$ cat src/rtl/tis_pkg.sv
// Shared TIS grid definitions: port/operand ids, opcode fields, loader command/error/state enums.
package tis_pkg;

  localparam logic [2:0] NIL   = 3'd0;
  localparam logic [2:0] ACC   = 3'd1;
  localparam logic [2:0] ANY   = 3'd2;
  localparam logic [2:0] LAST  = 3'd3;
  localparam logic [2:0] LEFT  = 3'd4;
  localparam logic [2:0] RIGHT = 3'd5;
  localparam logic [2:0] UP    = 3'd6;
  localparam logic [2:0] DOWN  = 3'd7;

  // Instruction word: [15:12] opcode, [11:9] src, [8:6] dst, [5:0] immediate/target
  localparam logic [3:0] OP_NOP = 4'd0;
  localparam logic [3:0] OP_MOV = 4'd1;
  localparam logic [3:0] OP_SWP = 4'd2;
  localparam logic [3:0] OP_SAV = 4'd3;
  localparam logic [3:0] OP_ADD = 4'd4;
  localparam logic [3:0] OP_SUB = 4'd5;
  localparam logic [3:0] OP_NEG = 4'd6;
  localparam logic [3:0] OP_JMP = 4'd7;
  localparam logic [3:0] OP_JEZ = 4'd8;
  localparam logic [3:0] OP_JNZ = 4'd9;
  localparam logic [3:0] OP_JGZ = 4'd10;
  localparam logic [3:0] OP_JLZ = 4'd11;
  localparam logic [3:0] OP_JRO = 4'd12;

  localparam int MAX_LEN = 15;

  typedef enum logic [1:0] {
    CMD_LOAD = 2'd0,
    CMD_RUN  = 2'd1,
    CMD_HALT = 2'd2,
    CMD_RSVD = 2'd3
  } loaderCmd_e;

  typedef enum logic [1:0] {
    ERR_NONE = 2'd0,
    ERR_LEN  = 2'd1,
    ERR_NODE = 2'd2,
    ERR_CSUM = 2'd3
  } loaderErr_e;

  typedef enum logic [2:0] {
    IDLE    = 3'd0,
    LOAD    = 3'd1,
    CSUM    = 3'd2,
    COMMIT  = 3'd3,
    DISCARD = 3'd4
  } loaderState_e;

endpackage

$ cat src/rtl/tis_prog_loader.sv
// Host-side program loader for the TIS node grid: writes program stores, commits lengths, gates core reset.
// Optional trailing XOR checksum word enabled by defining TIS_LOADER_CSUM_EN.
module tis_prog_loader
  import tis_pkg::*;
#(
  parameter  int NODES  = 12,
  localparam int NODE_W = (NODES > 1) ? $clog2(NODES) : 1
) (
  input  logic              clk,
  input  logic              rst,
  input  logic              in_valid,
  input  logic [15:0]       in_data,
  output logic              in_ready,
  output logic              prog_we,
  output logic [NODE_W-1:0] prog_node,
  output logic [3:0]        prog_addr,
  output logic [15:0]       prog_data,
  output logic              plen_we,
  output logic [3:0]        plen_data,
  output logic              core_rst,
  output logic              busy,
  output logic              err,
  output logic [1:0]        err_code,
  input  logic              err_clr
);

  localparam logic [6:0] NODES7 = 7'(NODES);

  loaderState_e state;
  logic         started;
  logic [3:0]   len, cnt;
`ifdef TIS_LOADER_CSUM_EN
  logic [15:0]  csum;
  logic         dropping;
`endif

  loaderCmd_e   hdrCmd;
  logic [5:0]   hdrNode;
  logic [3:0]   hdrLen;
  logic         xfer, lastWord;
  logic         unusedHdrBits;

  assign hdrCmd        = loaderCmd_e'(in_data[15:14]);
  assign hdrNode       = in_data[13:8];
  assign hdrLen        = in_data[3:0];
  assign unusedHdrBits = ^in_data[7:4];

  // Ready drops for the single cycle after reset and for the COMMIT bubble only.
  assign in_ready = started && (state != COMMIT);
  assign xfer     = in_valid && in_ready;
  assign busy     = (state != IDLE);
  assign lastWord = (cnt == len - 4'd1);

  always_ff @(posedge clk or posedge rst) begin
    if (rst) begin
      state     <= IDLE;
      started   <= 1'b0;
      core_rst  <= 1'b1;
      prog_we   <= 1'b0;
      prog_node <= '0;
      prog_addr <= '0;
      prog_data <= '0;
      plen_we   <= 1'b0;
      plen_data <= '0;
      err       <= 1'b0;
      err_code  <= ERR_NONE;
      len       <= '0;
      cnt       <= '0;
`ifdef TIS_LOADER_CSUM_EN
      csum      <= '0;
      dropping  <= 1'b0;
`endif
    end else begin
      started <= 1'b1;
      prog_we <= 1'b0;
      plen_we <= 1'b0;
      // A clear is overridden by any error raised below in the same cycle.
      if (err_clr) begin
        err      <= 1'b0;
        err_code <= ERR_NONE;
      end
      case (state)
        IDLE: if (xfer) begin
          case (hdrCmd)
            CMD_LOAD: begin
              core_rst <= 1'b1;
              len      <= hdrLen;
              cnt      <= '0;
`ifdef TIS_LOADER_CSUM_EN
              csum     <= in_data;
              dropping <= 1'b0;
`endif
              if (hdrLen == 4'd0) begin
                err      <= 1'b1;
                err_code <= ERR_LEN;
              end else if ({1'b0, hdrNode} >= NODES7) begin
                err      <= 1'b1;
                err_code <= ERR_NODE;
                state    <= DISCARD;
              end else begin
                prog_node <= hdrNode[NODE_W-1:0];
                state     <= LOAD;
              end
            end
            CMD_RUN:  core_rst <= 1'b0;
            CMD_HALT: core_rst <= 1'b1;
            default:  ;
          endcase
        end
        LOAD: if (xfer) begin
          prog_we   <= 1'b1;
          prog_addr <= cnt;
          prog_data <= in_data;
          cnt       <= cnt + 4'd1;
`ifdef TIS_LOADER_CSUM_EN
          csum      <= csum ^ in_data;
          if (lastWord) state <= CSUM;
`else
          if (lastWord) state <= COMMIT;
`endif
        end
`ifdef TIS_LOADER_CSUM_EN
        CSUM: if (xfer) begin
          if (dropping) begin
            state <= IDLE;
          end else if (in_data == csum) begin
            state <= COMMIT;
          end else begin
            err      <= 1'b1;
            err_code <= ERR_CSUM;
            state    <= IDLE;
          end
        end
`endif
        COMMIT: begin
          plen_we   <= 1'b1;
          plen_data <= len;
          state     <= IDLE;
        end
        DISCARD: if (xfer) begin
          cnt <= cnt + 4'd1;
          if (lastWord) begin
`ifdef TIS_LOADER_CSUM_EN
            dropping <= 1'b1;
            state    <= CSUM;
`else
            state    <= IDLE;
`endif
          end
        end
        default: state <= IDLE;
      endcase
    end
  end

endmodule

$ cat config.mk
export PLATFORM = ihp-sg13g2
export DESIGN_NAME = tis_prog_loader
export DESIGN_NICKNAME = d
export VERILOG_FILES = /design/src/rtl/tis_pkg.sv /design/src/rtl/tis_prog_loader.sv
export SDC_FILE = /design/constraint.sdc
export NUM_CORES = 1
export LEC_CHECK = 0
export BUFFER_PORTS_ARGS = -buffer_cell sg13g2_buf_2
export CAP_MARGIN = 10
export CORE_MARGIN = 20
export CORE_UTILIZATION = 42
export CTS_CLUSTER_SIZE = 4
export DETAILED_ROUTE_END_ITERATION = 8
export PLACE_DENSITY = 0.67
export SETUP_SLACK_MARGIN = 0.1
export SYNTH_ARGS = -nofsm -noshare
export SYNTH_HDL_FRONTEND = slang
export SYNTH_SLANG_ARGS = --single-unit
$ cat constraint.sdc
create_clock -name clk -period 1.4 [get_ports clk]
set_input_delay 0.21 -clock clk [delete_from_list [all_inputs] [get_ports clk]]
set_output_delay 0.21 -clock clk [all_outputs]
set_load 0.02 [all_outputs]
$ cat ihp-sg13g2_excerpts/config.mk
# Some lines of ihp-sg13g2/config.mk
# The design's config.mk overrides what is set with ?=.
export DONT_USE_CELLS += \
sg13g2_lgcp_1 \
sg13g2_sighold \
sg13g2_slgcp_1 \
sg13g2_dfrbp_2
export IO_PLACER_V ?= Metal2
export IO_PLACER_H ?= Metal3
export MIN_ROUTING_LAYER    ?= Metal2
export MAX_ROUTING_LAYER    ?= Metal5
$ cat ihp-sg13g2_excerpts/tech.lef
# Some lines of ihp-sg13g2/lef/sg13g2_tech.lef
LAYER Metal2
  TYPE ROUTING ;
  DIRECTION VERTICAL ;
  PITCH 0.48 ;
  WIDTH 0.20 ;
END Metal2
LAYER Metal3
  TYPE ROUTING ;
  DIRECTION HORIZONTAL ;
  PITCH 0.42 ;
  WIDTH 0.20 ;
END Metal3
LAYER Metal4
  TYPE ROUTING ;
  DIRECTION VERTICAL ;
  PITCH 0.48 ;
  WIDTH 0.20 ;
END Metal4
LAYER Metal5
  TYPE ROUTING ;
  DIRECTION HORIZONTAL ;
  PITCH 0.42 ;
  WIDTH 0.20 ;
END Metal5
# Some lines of ihp-sg13g2/lef/sg13g2_stdcell.lef
SITE CoreSite
  CLASS CORE ;
  SIZE 0.48 BY 3.78 ;
END CoreSite
$ cat ihp-sg13g2_excerpts/setRC.tcl
# Some lines of ihp-sg13g2/setRC.tcl
# Resistance in kohm and capacitance in pF, per um of wire. Final timing uses extracted values instead.
set_layer_rc -layer Metal2 -resistance 2.53519E-03 -capacitance 1.69121E-04
set_layer_rc -layer Metal3 -resistance 1.54329E-03 -capacitance 1.82832E-04
set_layer_rc -layer Metal4 -resistance 6.31424E-04 -capacitance 1.66454E-04
set_layer_rc -layer Metal5 -resistance 6.84051E-04 -capacitance 8.57431E-05
set_wire_rc -signal -resistance 2.07259E-03 -capacitance 1.73072E-04
set_wire_rc -clock -resistance 2.48603E-03 -capacitance 1.44812E-04
$ cat ihp-sg13g2_excerpts/cells.lib
/* Parts of the Liberty data used for synthesis and timing (excerpt, values as in the source).
   Cells: for some kinds of gate, the type with the most total area after synthesis of run 1. Some
   cells of the worst setup path after synthesis of run 1 are included. Delay tables are given for
   some arcs of that path. The other tables are samples, cut to their first index points. Everything
   else is left out. */
/* ihp-sg13g2/lib/sg13g2_stdcell_typ_1p20V_25C.lib */
library (sg13g2_stdcell_typ_1p20V_25C) {
  delay_model : table_lookup;
  capacitive_load_unit (1,pf);
  leakage_power_unit : "1pW";
  time_unit : "1ns";
  voltage_unit : "1V";
  nom_temperature : 25;
  nom_voltage : 1.2;
  operating_conditions (sg13g2_stdcell_typ_1p20V_25C) {
    process : 1;
    temperature : 25;
    voltage : 1.2;
  }
  power_lut_template (POWER_7x7ds1) {
    variable_1 : input_transition_time;
    variable_2 : total_output_net_capacitance;
  }
  lu_table_template (TIMING_DELAY_7x7ds1) {
    variable_1 : input_net_transition;
    variable_2 : total_output_net_capacitance;
  }
  power_lut_template (passive_POWER_7x1ds1) {
    variable_1 : input_transition_time;
  }
  cell (sg13g2_dfrbpq_1) {
    area : 48.9888;
    cell_leakage_power : 510.516;
    pin (Q) {
      direction : "output";
      function : "IQ";
    }
    pin (CLK) {
      direction : "input";
      capacitance : 0.00276968;
      internal_power () {
        rise_power (passive_POWER_7x1ds1) {
          index_1 ("0.0186, 0.0966, 0.174");
          values ( \
            "0.0110468, 0.0106605, 0.0106869" \
          );
        }
      }
    }
    pin (D) {
      direction : "input";
      capacitance : 0.00141962;
    }
    pin (RESET_B) {
      direction : "input";
      capacitance : 0.00508666;
    }
    ff (IQ,IQN) {
      clear : "RESET_B'";
      clocked_on : "CLK";
      next_state : "D";
    }
  }
  cell (sg13g2_mux2_1) {
    area : 18.144;
    cell_leakage_power : 246.339;
    pin (X) {
      direction : "output";
      function : "(!S*A0)+(S*A1)";
      internal_power () {
        related_pin : "S";
        rise_power (POWER_7x7ds1) {
          index_1 ("0.0186, 0.0966");
          index_2 ("0.001, 0.0234");
          values ( \
            "0.00907677, 0.00945737", \
            "0.00898543, 0.00934673" \
          );
        }
      }
    }
    pin (A0) {
      direction : "input";
      capacitance : 0.00278055;
    }
    pin (A1) {
      direction : "input";
      capacitance : 0.00288461;
    }
    pin (S) {
      direction : "input";
      capacitance : 0.00505031;
    }
  }
  cell (sg13g2_nand2_2) {
    area : 10.8864;
    pin (Y) {
      direction : "output";
      function : "!(A*B)";
      timing () {
        related_pin : "B";
        timing_sense : negative_unate;
        timing_type : combinational;
        cell_fall (TIMING_DELAY_7x7ds1) {
          index_1 ("0.0186, 0.0966, 0.174, 0.3294, 0.6408, 1.263, 2.5074");
          index_2 ("0.001, 0.0468, 0.078, 0.1296, 0.216, 0.36, 0.6");
          values ( \
            "0.0335398, 0.133185, 0.199677, 0.309473, 0.493418, 0.799786, 1.31017", \
            "0.0573555, 0.170153, 0.237361, 0.347459, 0.53152, 0.838136, 1.34871", \
            "0.0707263, 0.201703, 0.271956, 0.383336, 0.567648, 0.874229, 1.38559", \
            "0.0874377, 0.253501, 0.332187, 0.450887, 0.638709, 0.946017, 1.45676", \
            "0.109149, 0.33448, 0.431088, 0.567201, 0.771483, 1.08904, 1.60204", \
            "0.141235, 0.454795, 0.580609, 0.752435, 0.993675, 1.34648, 1.8855", \
            "0.190172, 0.620193, 0.797667, 1.02807, 1.33693, 1.76615, 2.37824" \
          );
        }
      }
    }
    pin (A) {
      direction : "input";
      capacitance : 0.00559162;
    }
    pin (B) {
      direction : "input";
      capacitance : 0.00571313;
    }
  }
  cell (sg13g2_nor3_2) {
    area : 16.3296;
    pin (Y) {
      direction : "output";
      function : "!(A+B+C)";
      timing () {
        related_pin : "A";
        timing_sense : negative_unate;
        timing_type : combinational;
        cell_rise (TIMING_DELAY_7x7ds1) {
          index_1 ("0.0186, 0.0966, 0.174, 0.3294, 0.6408, 1.263, 2.5074");
          index_2 ("0.001, 0.0468, 0.078, 0.1296, 0.216, 0.36, 0.6");
          values ( \
            "0.0698204, 0.274513, 0.411829, 0.638429, 1.01783, 1.65016, 2.70379", \
            "0.0948904, 0.301871, 0.439684, 0.66699, 1.04692, 1.67923, 2.73304", \
            "0.109775, 0.323608, 0.461461, 0.688967, 1.06903, 1.70201, 2.75691", \
            "0.128533, 0.362803, 0.502901, 0.731004, 1.11134, 1.74478, 2.79978", \
            "0.149125, 0.428172, 0.57874, 0.814054, 1.19694, 1.83053, 2.88534", \
            "0.168562, 0.527175, 0.698296, 0.957682, 1.35908, 2.00138, 3.05584", \
            "0.199321, 0.666973, 0.881741, 1.18385, 1.63132, 2.31513, 3.39595" \
          );
        }
      }
    }
    pin (A) {
      direction : "input";
      capacitance : 0.00575969;
    }
    pin (B) {
      direction : "input";
      capacitance : 0.0057518;
    }
    pin (C) {
      direction : "input";
      capacitance : 0.00557185;
    }
  }
  cell (sg13g2_o21ai_1) {
    area : 9.072;
    cell_leakage_power : 126.64;
    pin (Y) {
      direction : "output";
      function : "!((A1+A2)*B1)";
    }
    pin (A1) {
      direction : "input";
      capacitance : 0.00337155;
    }
    pin (A2) {
      direction : "input";
      capacitance : 0.0033406;
    }
    pin (B1) {
      direction : "input";
      capacitance : 0.00320963;
    }
  }
}
== Cells and area after synthesis of run 1, for the excerpt's cell types ==
{| class="wikitable"
|+ Cells by type
! library cell !! count !! area of all instances (sq um)
|-
| dfrbpq_1 || 46 || 2,253.5
|-
| mux2_1 || 31 || 562.5
|-
| o21ai_1 || 10 || 90.7
|-
| nand2_2 || 2 || 21.8
|-
| nor3_2 || 1 || 16.3
|-
| other types (25) || 74 || 700.4
|-
| total || 164 || 3,645.1
|}

== Cell delays on the worst setup path before layout of run 1 ==
No wires, ideal clock.

* Path kind: register to register
* Launch clock arrival: 0.0000 ns

{| class="wikitable"
|+ Arc by arc
! library cell !! timing arc !! edge in and out !! slew at the input (ns) !! fanout !! load (pF) !! cell delay (ns)
|-
| dfrbpq_1 || CLK to Q || rise to fall || 0.0000 || 1 || 0.0084 || 0.1635
|-
| buf_8 || A to X || fall to fall || 0.0358 || 9 || 0.0310 || 0.0818
|-
| nor3_2 || A to Y || fall to rise || 0.0276 || 7 || 0.0205 || 0.1600
|-
| nor2b_2 || B_N to Y || rise to rise || 0.1654 || 4 || 0.0153 || 0.1814
|-
| nand2_2 || B to Y || rise to fall || 0.0874 || 8 || 0.0354 || 0.1380
|-
| nor2b_2 || A to Y || fall to rise || 0.1195 || 4 || 0.0204 || 0.1212
|-
| mux2_1 || S to X || rise to fall || 0.1140 || 1 || 0.0014 || 0.1780
|}

* Arrival: 1.0239 ns
* Required time: 1.2779 ns
* Setup slack: 0.2540 ns

==> results of run 1 <==
==> synthesized netlist by cell type <==
cell      count  area, sq um
tiehi         1         7.26
nor3_1        3         27.2
nor3_2        1         16.3
buf_4         1         14.5
a21oi_1       7         63.5
nand2_2       2         21.8
buf_8         1         23.6
or4_1         1         14.5
nand3_1       5         45.4
a221oi_1      2         29.0
nor2_2        1         10.9
mux2_1       31          562
dfrbpq_1     46         2250
nor2b_2       2         25.4
nand4_1       1         10.9
nand2b_1      4         36.3
nor2b_1       4         36.3
buf_1         4         29.0
nand3b_1      1         12.7
a21o_1        1         12.7
xor2_1        1         14.5
xnor2_1       5         72.6
o21ai_1      10         90.7
nor2_1        8         58.1
inv_1         8         43.5
or2_1         1         9.07
nor4_1        1         10.9
nand2_1       6         43.5
and2_1        4         36.3
or3_1         1         12.7
==> registers in the layout, indices dropped and copies added, names as in the netlist, 2 cells and up <==
name,cells
len,4
plen_data,4
cnt,4
prog_node,4
err_code,2
state,3
prog_addr,4
prog_data,16
==> report_power, final <==
group | switching [mW] | internal, mW
combinational | 0.364 | 0.377
clock | 0.283 | 0.241
sequential | 0.151 | 2.19
==> area by class of cell <==
class / instances / share of cell area [%]
inverters: 8 / 1.00
multi-input cells: 103 / 29.3
flip-flops and latches: 46 / 51.8
clock buffers: 9 / 3.00
tie cells: 1 / 0.167
repair buffers: 71 / 14.5
clock inverters: 2 / 0.250
==> per-stage QoR <==
stage | hold WS, ns | instance area, sq um | std cells
global route | 0.152 | 4350 | 240
detailed placement | 0.281 | 4210 | 229
global placement | 0.272 | 4210 | 229
floorplan | 0.261 | 3650 | 164
CTS | 0.159 | 4350 | 240
finish | 0.170 | 4350 | 240
==> per-layer routing <==
layer	up-vias	global-route usage [%]	wire length, um
Metal1	749	-	-
Metal2	580	13.3	3670
Metal3	10	7.80	2590
Metal4	0	0	30
Metal5	-	0	0
==> worst max-delay path, stage by stage (launching register included) <==
cell      delay [ns]
dfrbpq_1        0.21
buf_1           0.16
nand3b_1        0.15
and2_1          0.11
buf_2           0.10
==> worst max path at each step <==
stage                    endpoint  slack [ns]  cells after the start
detailed placement  prog_data[12]        0.25                      4
global placement     prog_data[7]        0.24                      4
finish                   in_ready        0.24                      4
CTS                      in_ready        0.22                      4
floorplan                  cnt[0]        0.18                      1
global route        prog_data[13]        0.15                      4
==> cells in the final DEF (no fill, tap or decap) <==
master,Yosys,routed
buf_1,4,11
or4_1,1,1
xnor2_1,5,5
nor2b_1,4,4
nor4_1,1,1
mux2_1,31,31
nor2_2,1,1
xor2_1,1,1
nand4_1,1,1
a221oi_1,2,2
buf_4,1,10
nand3b_1,1,1
or3_1,1,1
nand3_1,5,5
buf_2,0,59
a21o_1,1,1
and2_1,4,4
nor3_1,3,3
o21ai_1,10,10
inv_1,8,10
nand2_1,6,6
nor2_1,8,8
nor2b_2,2,2
or2_1,1,1
nand2_2,2,2
nand2b_1,4,4
nor3_2,1,1
a21oi_1,7,7
dfrbpq_1,46,46
tiehi,1,1
==> cell families after synthesis <==
| family | Yosys count | share of synthesized area, % |
|---|---|---|
| buf+inv | 14 | 3.04 |
| mux | 31 | 15.4 |
| compound gates | 20 | 5.38 |
| simple gates | 46 | 11.7 |
| xor+xnor | 6 | 2.39 |
| flops | 46 | 61.8 |
| other cells | 1 | 0.199 |
==> impl_metrics.yaml, run 1 <==
pwr:
  vdd_drop_max_v: 0.00439
  p_leak_nw: 255
  power_density_mw_per_mm2: 830
  design_power_total_mw: 3.61
sta:
  post-route-period-util_pct: 82.9
  drv_fanout: 0
  min_period_ns: 1.16
  finalSetupViolCount: 0
  rsz0062_at_grt: "no"
  slew_viol_final: 0
  final_hold_viol_count: 0
  fmax_mhz: 862
  worst_slack_ns: 0.239
  fin_skew_ns: 0.00574
  max_slew_margin_pct: 87.3
  fin_setup_tns_ns: 0
  worstMarginPinSlew_ns: 0.318
floorplanning:
  die-height_um: 133
  initial_core_util_pct: 45.3
  io_pins: 56
  row_count: 23
  n_tap_cell: 0
  die_w_um: 133
  core_area_sq_mm: 0.00805
  fp.dieArea_sq_mm: 0.0177
clock_network:
  clkSinkCount: 46
  cts_buffer_depth: 2
  clk_pin_slew_ns: 0.05
  hold_buffers: 0
  htreeDepth: 3
  cts_buffers: 9
  cts_tree: "done"
  cts_resized: 0
  postCtsSetupRepairBufs: 0
  clockRootBuffer: "buf_4"
  insertion_delay_ns: 0.23
hold_path:
  holdPathStages: 2
  worstHoldStart: "in_data[5]"
  holdPathEnd: "prog_data[5]"
  hp-class: "primary input to register"
synth:
  ys_seq_area_share_pct: 61.8
  synth.avg_cell_area_sq_um: 22.2
  synth_nets: 184
  ys_seq_elements: 46
  yosysWarningCount: 1
  syn-cell-area_sq_mm: 0.00365
  synth_cell_type_count: 30
  synthCells: 164
drt:
  ant_nets: 0
  vias: 1339
  routed_via_density: 5.58
  dr.first_iter.drc_count: 31
  wl_per_cell_um: 26.2
  first_pass_iters: 4
  drc: 0
  wirelength_mm: 6.30
setup_path:
  cp-startpoint: "state[0]"
  reg2reg_slack_ns: 0.25
  regToRegStartpoint: "state[0]"
  startpoint_type: "register"
  r2r_cells: 4
  critical_path_class: "register to output port"
  crit_fanout: 7
  r2r_end: "prog_data[13]"
  cp.required_ns: 1.19
  endpoint_kind: "output port"
  arrival_ns: 0.95
finish:
  n_antenna_cell: 0
  fin_nets: 260
  multi_input_area_sq_mm: 0.00127
  regArea_sq_mm: 0.00225
  fin_util_pct: 54.0
  nFillCells: 444
  syn_to_final_growth_pct: 19.3
  drive_gt1_share_pct: 31.3
global_route:
  grt_usage_pct: 5.09
  grt_pass1_vias: 1483
  grt_max_degree: 9
  antenna_found_initial: 0
  grt_pass1_wl_mm: 9.60
  overflow: 0
job:
  cap_violations: 0
run_status:
  status: "finished clean"
place:
  gp_congestion: 0.510
  numPortBuffers: 55
  dp_slack_ns: 0.254
  dp_hpwl_mm: 5.05
Power figures use the tool's default switching activity.
==> inputs of run 2 (changes only) <==
==> constraint.sdc (replaced) <==
create_clock -name clk -period 1.13 [get_ports clk]
set_input_delay 0.1695 -clock clk [delete_from_list [all_inputs] [get_ports clk]]
set_output_delay 0.1695 -clock clk [all_outputs]
set_load 0.02 [all_outputs]
==> run 2 against run 1 <==
Against the previous run:
- first-iteration DRC count increased by 29%
- routed wire length is 4.7% higher
- sequential power increased by 24%
- critical path depth is 3 higher
- setup slack worse by 0.17 ns
- total power increased by 25%
- combinational power grew 33%
- global-route usage hardly changed
- cell count rose by 6.7%
- non-clock buffer count up 16
- sequential share of layout area decreased by 2.3 points
==> impl_metrics.yaml, run 2 (synthesized netlist as in run 1, its figures left out) <==
clock_network:
  insertion_delay_ns: 0.23
  cts_tree: "done"
  cts_buffer_depth: 2
  htreeDepth: 3
  hold_buffers: 0
  clockRootBuffer: "buf_4"
  clk_pin_slew_ns: 0.04
  clkSinkCount: 46
  cts_buffers: 9
finish:
  n_antenna_cell: 0
  regArea_sq_mm: 0.00226
  syn_to_final_growth_pct: 25.2
  fin_nets: 276
  stdcell_count: 256
  nFillCells: 441
  design_area_sq_mm: 0.00456
  drive_gt1_share_pct: 34.8
  regMostFlops: "prog_data"
  layout_commonest_cell: "buf_2"
  largest_register_ff_count: 16
  multi_input_area_sq_mm: 0.00127
  final_cell_mix: "64 x buf_2, 43 x dfrbpq_1, 31 x mux2_1"
floorplanning:
  core_area_sq_mm: 0.00805
  die-height_um: 133
  initial_core_util_pct: 45.3
  row_count: 23
  fp.dieArea_sq_mm: 0.0177
  io_pins: 56
  die_w_um: 133
  n_tap_cell: 0
global_route:
  grt_pass1_wl_mm: 9.73
  overflow: 0
  grt_pass1_vias: 1494
  grt_max_degree: 9
  antenna_found_initial: 0
  grt_usage_pct: 5.12
setup_path:
  r2r_end: "cnt[2]"
  startpoint_type: "register"
  r2r_cells: 7
  endpoint_kind: "register"
  regToRegStartpoint: "state[2]"
  reg2reg_slack_ns: 0.07
  crit_fanout: 5
  critical_path_class: "register to register"
  cp.required_ns: 1.22
  arrival_ns: 1.16
hold_path:
  worstHoldStart: "in_data[4]"
  holdPathStages: 2
  holdPathEnd: "prog_data[4]"
  hp-class: "primary input to register"
sta:
  final_hold_viol_count: 0
  post-route-period-util_pct: 94.1
  worst_slack_ns: 0.0662
  hold_ws_ns: 0.137
  fmax_mhz: 940
  rsz0062_at_grt: "yes"
  worstMarginPinSlew_ns: 0.189
  min_period_ns: 1.06
  fin_skew_ns: 0.00595
  finalSetupViolCount: 0
  max_slew_margin_pct: 92.5
  slew_viol_final: 0
  drv_fanout: 0
drt:
  ant_nets: 0
  wl_metal3_mm: 2.67
  top_layer_used: "Metal4"
  metal2_length_mm: 3.79
  first_pass_iters: 5
  wl_per_cell_um: 25.8
  dr.first_iter.drc_count: 40
  routed_via_density: 5.55
  vias: 1420
  drc: 0
  wl_metal4_um: 136
  wirelength_mm: 6.59
place:
  numPortBuffers: 55
  dp.cells: 235
  dp_slack_ns: 0.0693
  dp_hpwl_mm: 5.15
  dpl-instance-area_sq_mm: 0.00426
  gp_congestion: 0.511
pwr:
  vdd_drop_max_v: 0.00590
  p_leak_nw: 245
  power_density_mw_per_mm2: 992
job:
  cap_violations: 0
run_status:
  status: "finished clean"
==> run 2: how the worst max path moves through the flow <==
stage / from / end / slack [ns]
6_report: state[2] / cnt[2] / 0.07
5_1_grt: state[2] / cnt[3] / -0.02
3_3_place_gp: state[0] / prog_data[1] / 0.07
2_1_floorplan: state[0] / prog_node[0] / -0.006
3_5_place_dp: in_data[12] / prog_node[0] / 0.07
4_1_cts: state[2] / in_ready / 0.10
==> run 2: through the flow <==
step / utilization (%) / power [mW] / setup TNS, ns
5_1_grt: 56.7 / 4.72 / -0.0268
4_1_cts: 55.5 / 4.55 / 0
6_report: 56.7 / 4.53 / 0
2_1_floorplan: - / 3.53 / -0.0252
3_5_place_dp: 52.9 / 3.87 / 0
3_3_place_gp: 52.9 / 3.86 / 0
==> run 2: routing by layer <==
metal,global-route usage [%],vias to the layer above
Metal1,-,779
Metal2,13.8,618
Metal3,7.49,23
Metal4,0,0
Metal5,0,-
==> run 2: where the power goes <==
part	internal [mW]	switching, mW	total (mW)
Combinational	0.517	0.470	0.987
Sequential	2.72	0.185	2.91
Clock	0.298	0.333	0.631
Total	3.54	0.988	4.53
==> run 2: repair_timing <==
item | 4_1_cts | 5_1_grt
resized for setup | 9 | 9
hold endpoints to repair | 0 | 0
cloned | 0 | 0
pin swaps | 1 | 2
setup endpoints to repair | 20 | 32
setup buffers | 3 | 7
==> run 2: area by class of cell <==
class	instances	area share, %
sequential	46	49.5
multi-input combinational	103	27.9
timing repair buffer	87	18.3
clock buffer	9	2.86
inverter	8	0.994
clock inverter	2	0.239
tie	1	0.159
==> run 2: critical path: stages (launching register included) <==
cell and delay [ns]:
dfrbpq_2 0.21, buf_8 0.08, buf_1 0.07, buf_1 0.08, xnor2_1 0.10, nor3_1 0.17, nand2_1 0.12, o21ai_1 0.10
==> inputs of run 3 (changes only) <==
--- a/config.mk
+++ b/config.mk
@@ -7,6 +7,7 @@
 export LEC_CHECK = 0
 export BUFFER_PORTS_ARGS = -buffer_cell sg13g2_buf_2
 export CAP_MARGIN = 10
+export CORE_ASPECT_RATIO = 1.25
 export CORE_MARGIN = 20
 export CORE_UTILIZATION = 42
 export CTS_CLUSTER_SIZE = 4
==> run 3 against run 2 <==
Against the previous run:
- register-to-register slack better by 0.04 ns
- die area is 0.26% higher
- clock skew down 0.00076 ns
- combinational power down 0.5%
- global-route usage rose by 0.20 points
- maximum frequency increased by 4.2%
- largest cell class unchanged
- first-iteration DRC count grew 38%
- via count is 2.4% lower
==> impl_metrics.yaml, run 3 (synthesized netlist as in run 1, its figures left out) <==
sta:
  final_hold_viol_count: 0
  finalSetupViolCount: 0
  rsz0062_at_grt: "yes"
  worst_slack_ns: 0.109
  drv_fanout: 0
  slew_viol_final: 0
  post-route-period-util_pct: 90.4
  worstMarginPinSlew_ns: 0.227
  fmax_mhz: 979
  fin_setup_tns_ns: 0
  fin_skew_ns: 0.00519
  min_period_ns: 1.02
  max_slew_margin_pct: 91.0
setup_path:
  r2r_end: "prog_node[1]"
  endpoint_kind: "register"
  r2r_cells: 5
  crit_fanout: 7
  critical_path_class: "register to register"
  reg2reg_slack_ns: 0.11
  cp.required_ns: 1.25
  regToRegStartpoint: "state[1]"
  arrival_ns: 1.14
  startpoint_type: "register"
drt:
  ant_nets: 0
  vias: 1386
  wl_per_cell_um: 26.2
  routed_via_density: 5.54
  dr.first_iter.drc_count: 55
  first_pass_iters: 4
  drc: 0
  wirelength_mm: 6.54
global_route:
  grt_usage_pct: 5.32
  grt_max_degree: 9
  grt_pass1_vias: 1505
  grt_pass1_wl_mm: 10.2
  overflow: 0
  antenna_found_initial: 0
place:
  dp_hpwl_mm: 5.20
  numPortBuffers: 55
  dp_slack_ns: 0.0651
  gp_congestion: 0.506
clock_network:
  clk_pin_slew_ns: 0.04
  htreeDepth: 3
  clockRootBuffer: "buf_4"
  insertion_delay_ns: 0.23
  cts_tree: "done"
  clkSinkCount: 46
  cts_buffer_depth: 2
  cts_buffers: 9
floorplanning:
  row_count: 26
  core_area_sq_mm: 0.00816
  die-height_um: 144
  fp.dieArea_sq_mm: 0.0178
  n_tap_cell: 0
  initial_core_util_pct: 44.7
  io_pins: 56
  die_w_um: 123
hold_path:
  holdPathStages: 2
  hp-class: "primary input to register"
  worstHoldStart: "in_data[6]"
  holdPathEnd: "prog_data[6]"
pwr:
  p_leak_nw: 253
  vdd_drop_max_v: 0.00526
  power_density_mw_per_mm2: 1000
finish:
  final_cell_mix: "58 x buf_2, 43 x dfrbpq_1, 31 x mux2_1"
  layout_commonest_cell: "buf_2"
  syn_to_final_growth_pct: 24.1
  regMostFlops: "prog_data"
  n_antenna_cell: 0
  largest_register_ff_count: 16
  drive_gt1_share_pct: 34.4
  fin_nets: 270
run_status:
  status: "finished clean"
job:
  cap_violations: 0
## run 3: changes by cell type in the layout (fill, tap and decap cells not counted), sizes merged
cell,delta
buf,-6
## run 3: metal layers
| metal | vias to the layer above | global-route usage (%) | routed length [um] |
|---|---|---|---|
| Metal3 | 6 | 7.32 | 2490 |
| Metal4 | 0 | 0 | 11 |
| Metal2 | 609 | 14.9 | 4050 |
| Metal1 | 771 | - | - |
| Metal5 | - | 0 | 0 |
## run 3: final cells by class
class                      instances  area [sq um]
fill                             451          3640
clock inverter                     2          10.9
tie                                1          7.26
timing repair buffer              81           797
inverter                           8          45.4
sequential                        46          2260
multi-input combinational        103          1280
clock buffer                       9           131
## run 3: metrics by stage
| step | power [mW] | hold slack [ns] | instance area [sq um] | std cells | util, % |
|---|---|---|---|---|---|
| 2_1_floorplan | 3.53 | 0.261 | 3650 | 164 | - |
| 3_3_place_gp | 3.86 | 0.273 | 4250 | 232 | 52.1 |
| 3_5_place_dp | 3.88 | 0.278 | 4250 | 232 | 52.1 |
| 4_1_cts | 4.54 | 0.117 | 4450 | 246 | 54.5 |
| 5_1_grt | 4.73 | 0.108 | 4530 | 250 | 55.4 |
| 6_report | 4.53 | 0.127 | 4530 | 250 | 55.4 |
## run 3: report_power, final
| group | switching (mW) | internal, mW |
|---|---|---|
| Sequential | 0.188 | 2.72 |
| Clock | 0.339 | 0.298 |
| Combinational | 0.468 | 0.514 |
| Total | 0.995 | 3.53 |
## run 3: critical path, cell delays in order (launching register included)
cell,delay [ns]
dfrbpq_2,0.22
nor3_2,0.14
nor2b_2,0.16
nand2_2,0.08
nor2b_2,0.12
mux2_1,0.18
## run 3: worst max path at each step
stage | startpoint | to | cells after the start
final | state[1] | prog_node[1] | 5
after global routing | state[1] | prog_node[2] | 5
after CTS | state[0] | in_ready | 4
after detailed placement | in_data[12] | prog_node[1] | 6
after global placement | in_data[12] | prog_node[2] | 6
after floorplan | state[0] | prog_node[0] | 6
## run 3: timing repair
item	in CTS	in global routing
hold buffers	0	0
setup buffers	3	4
cloned	0	0
gates resized for setup	8	6
pin swaps	0	2
endpoints found under the setup margin	9	11
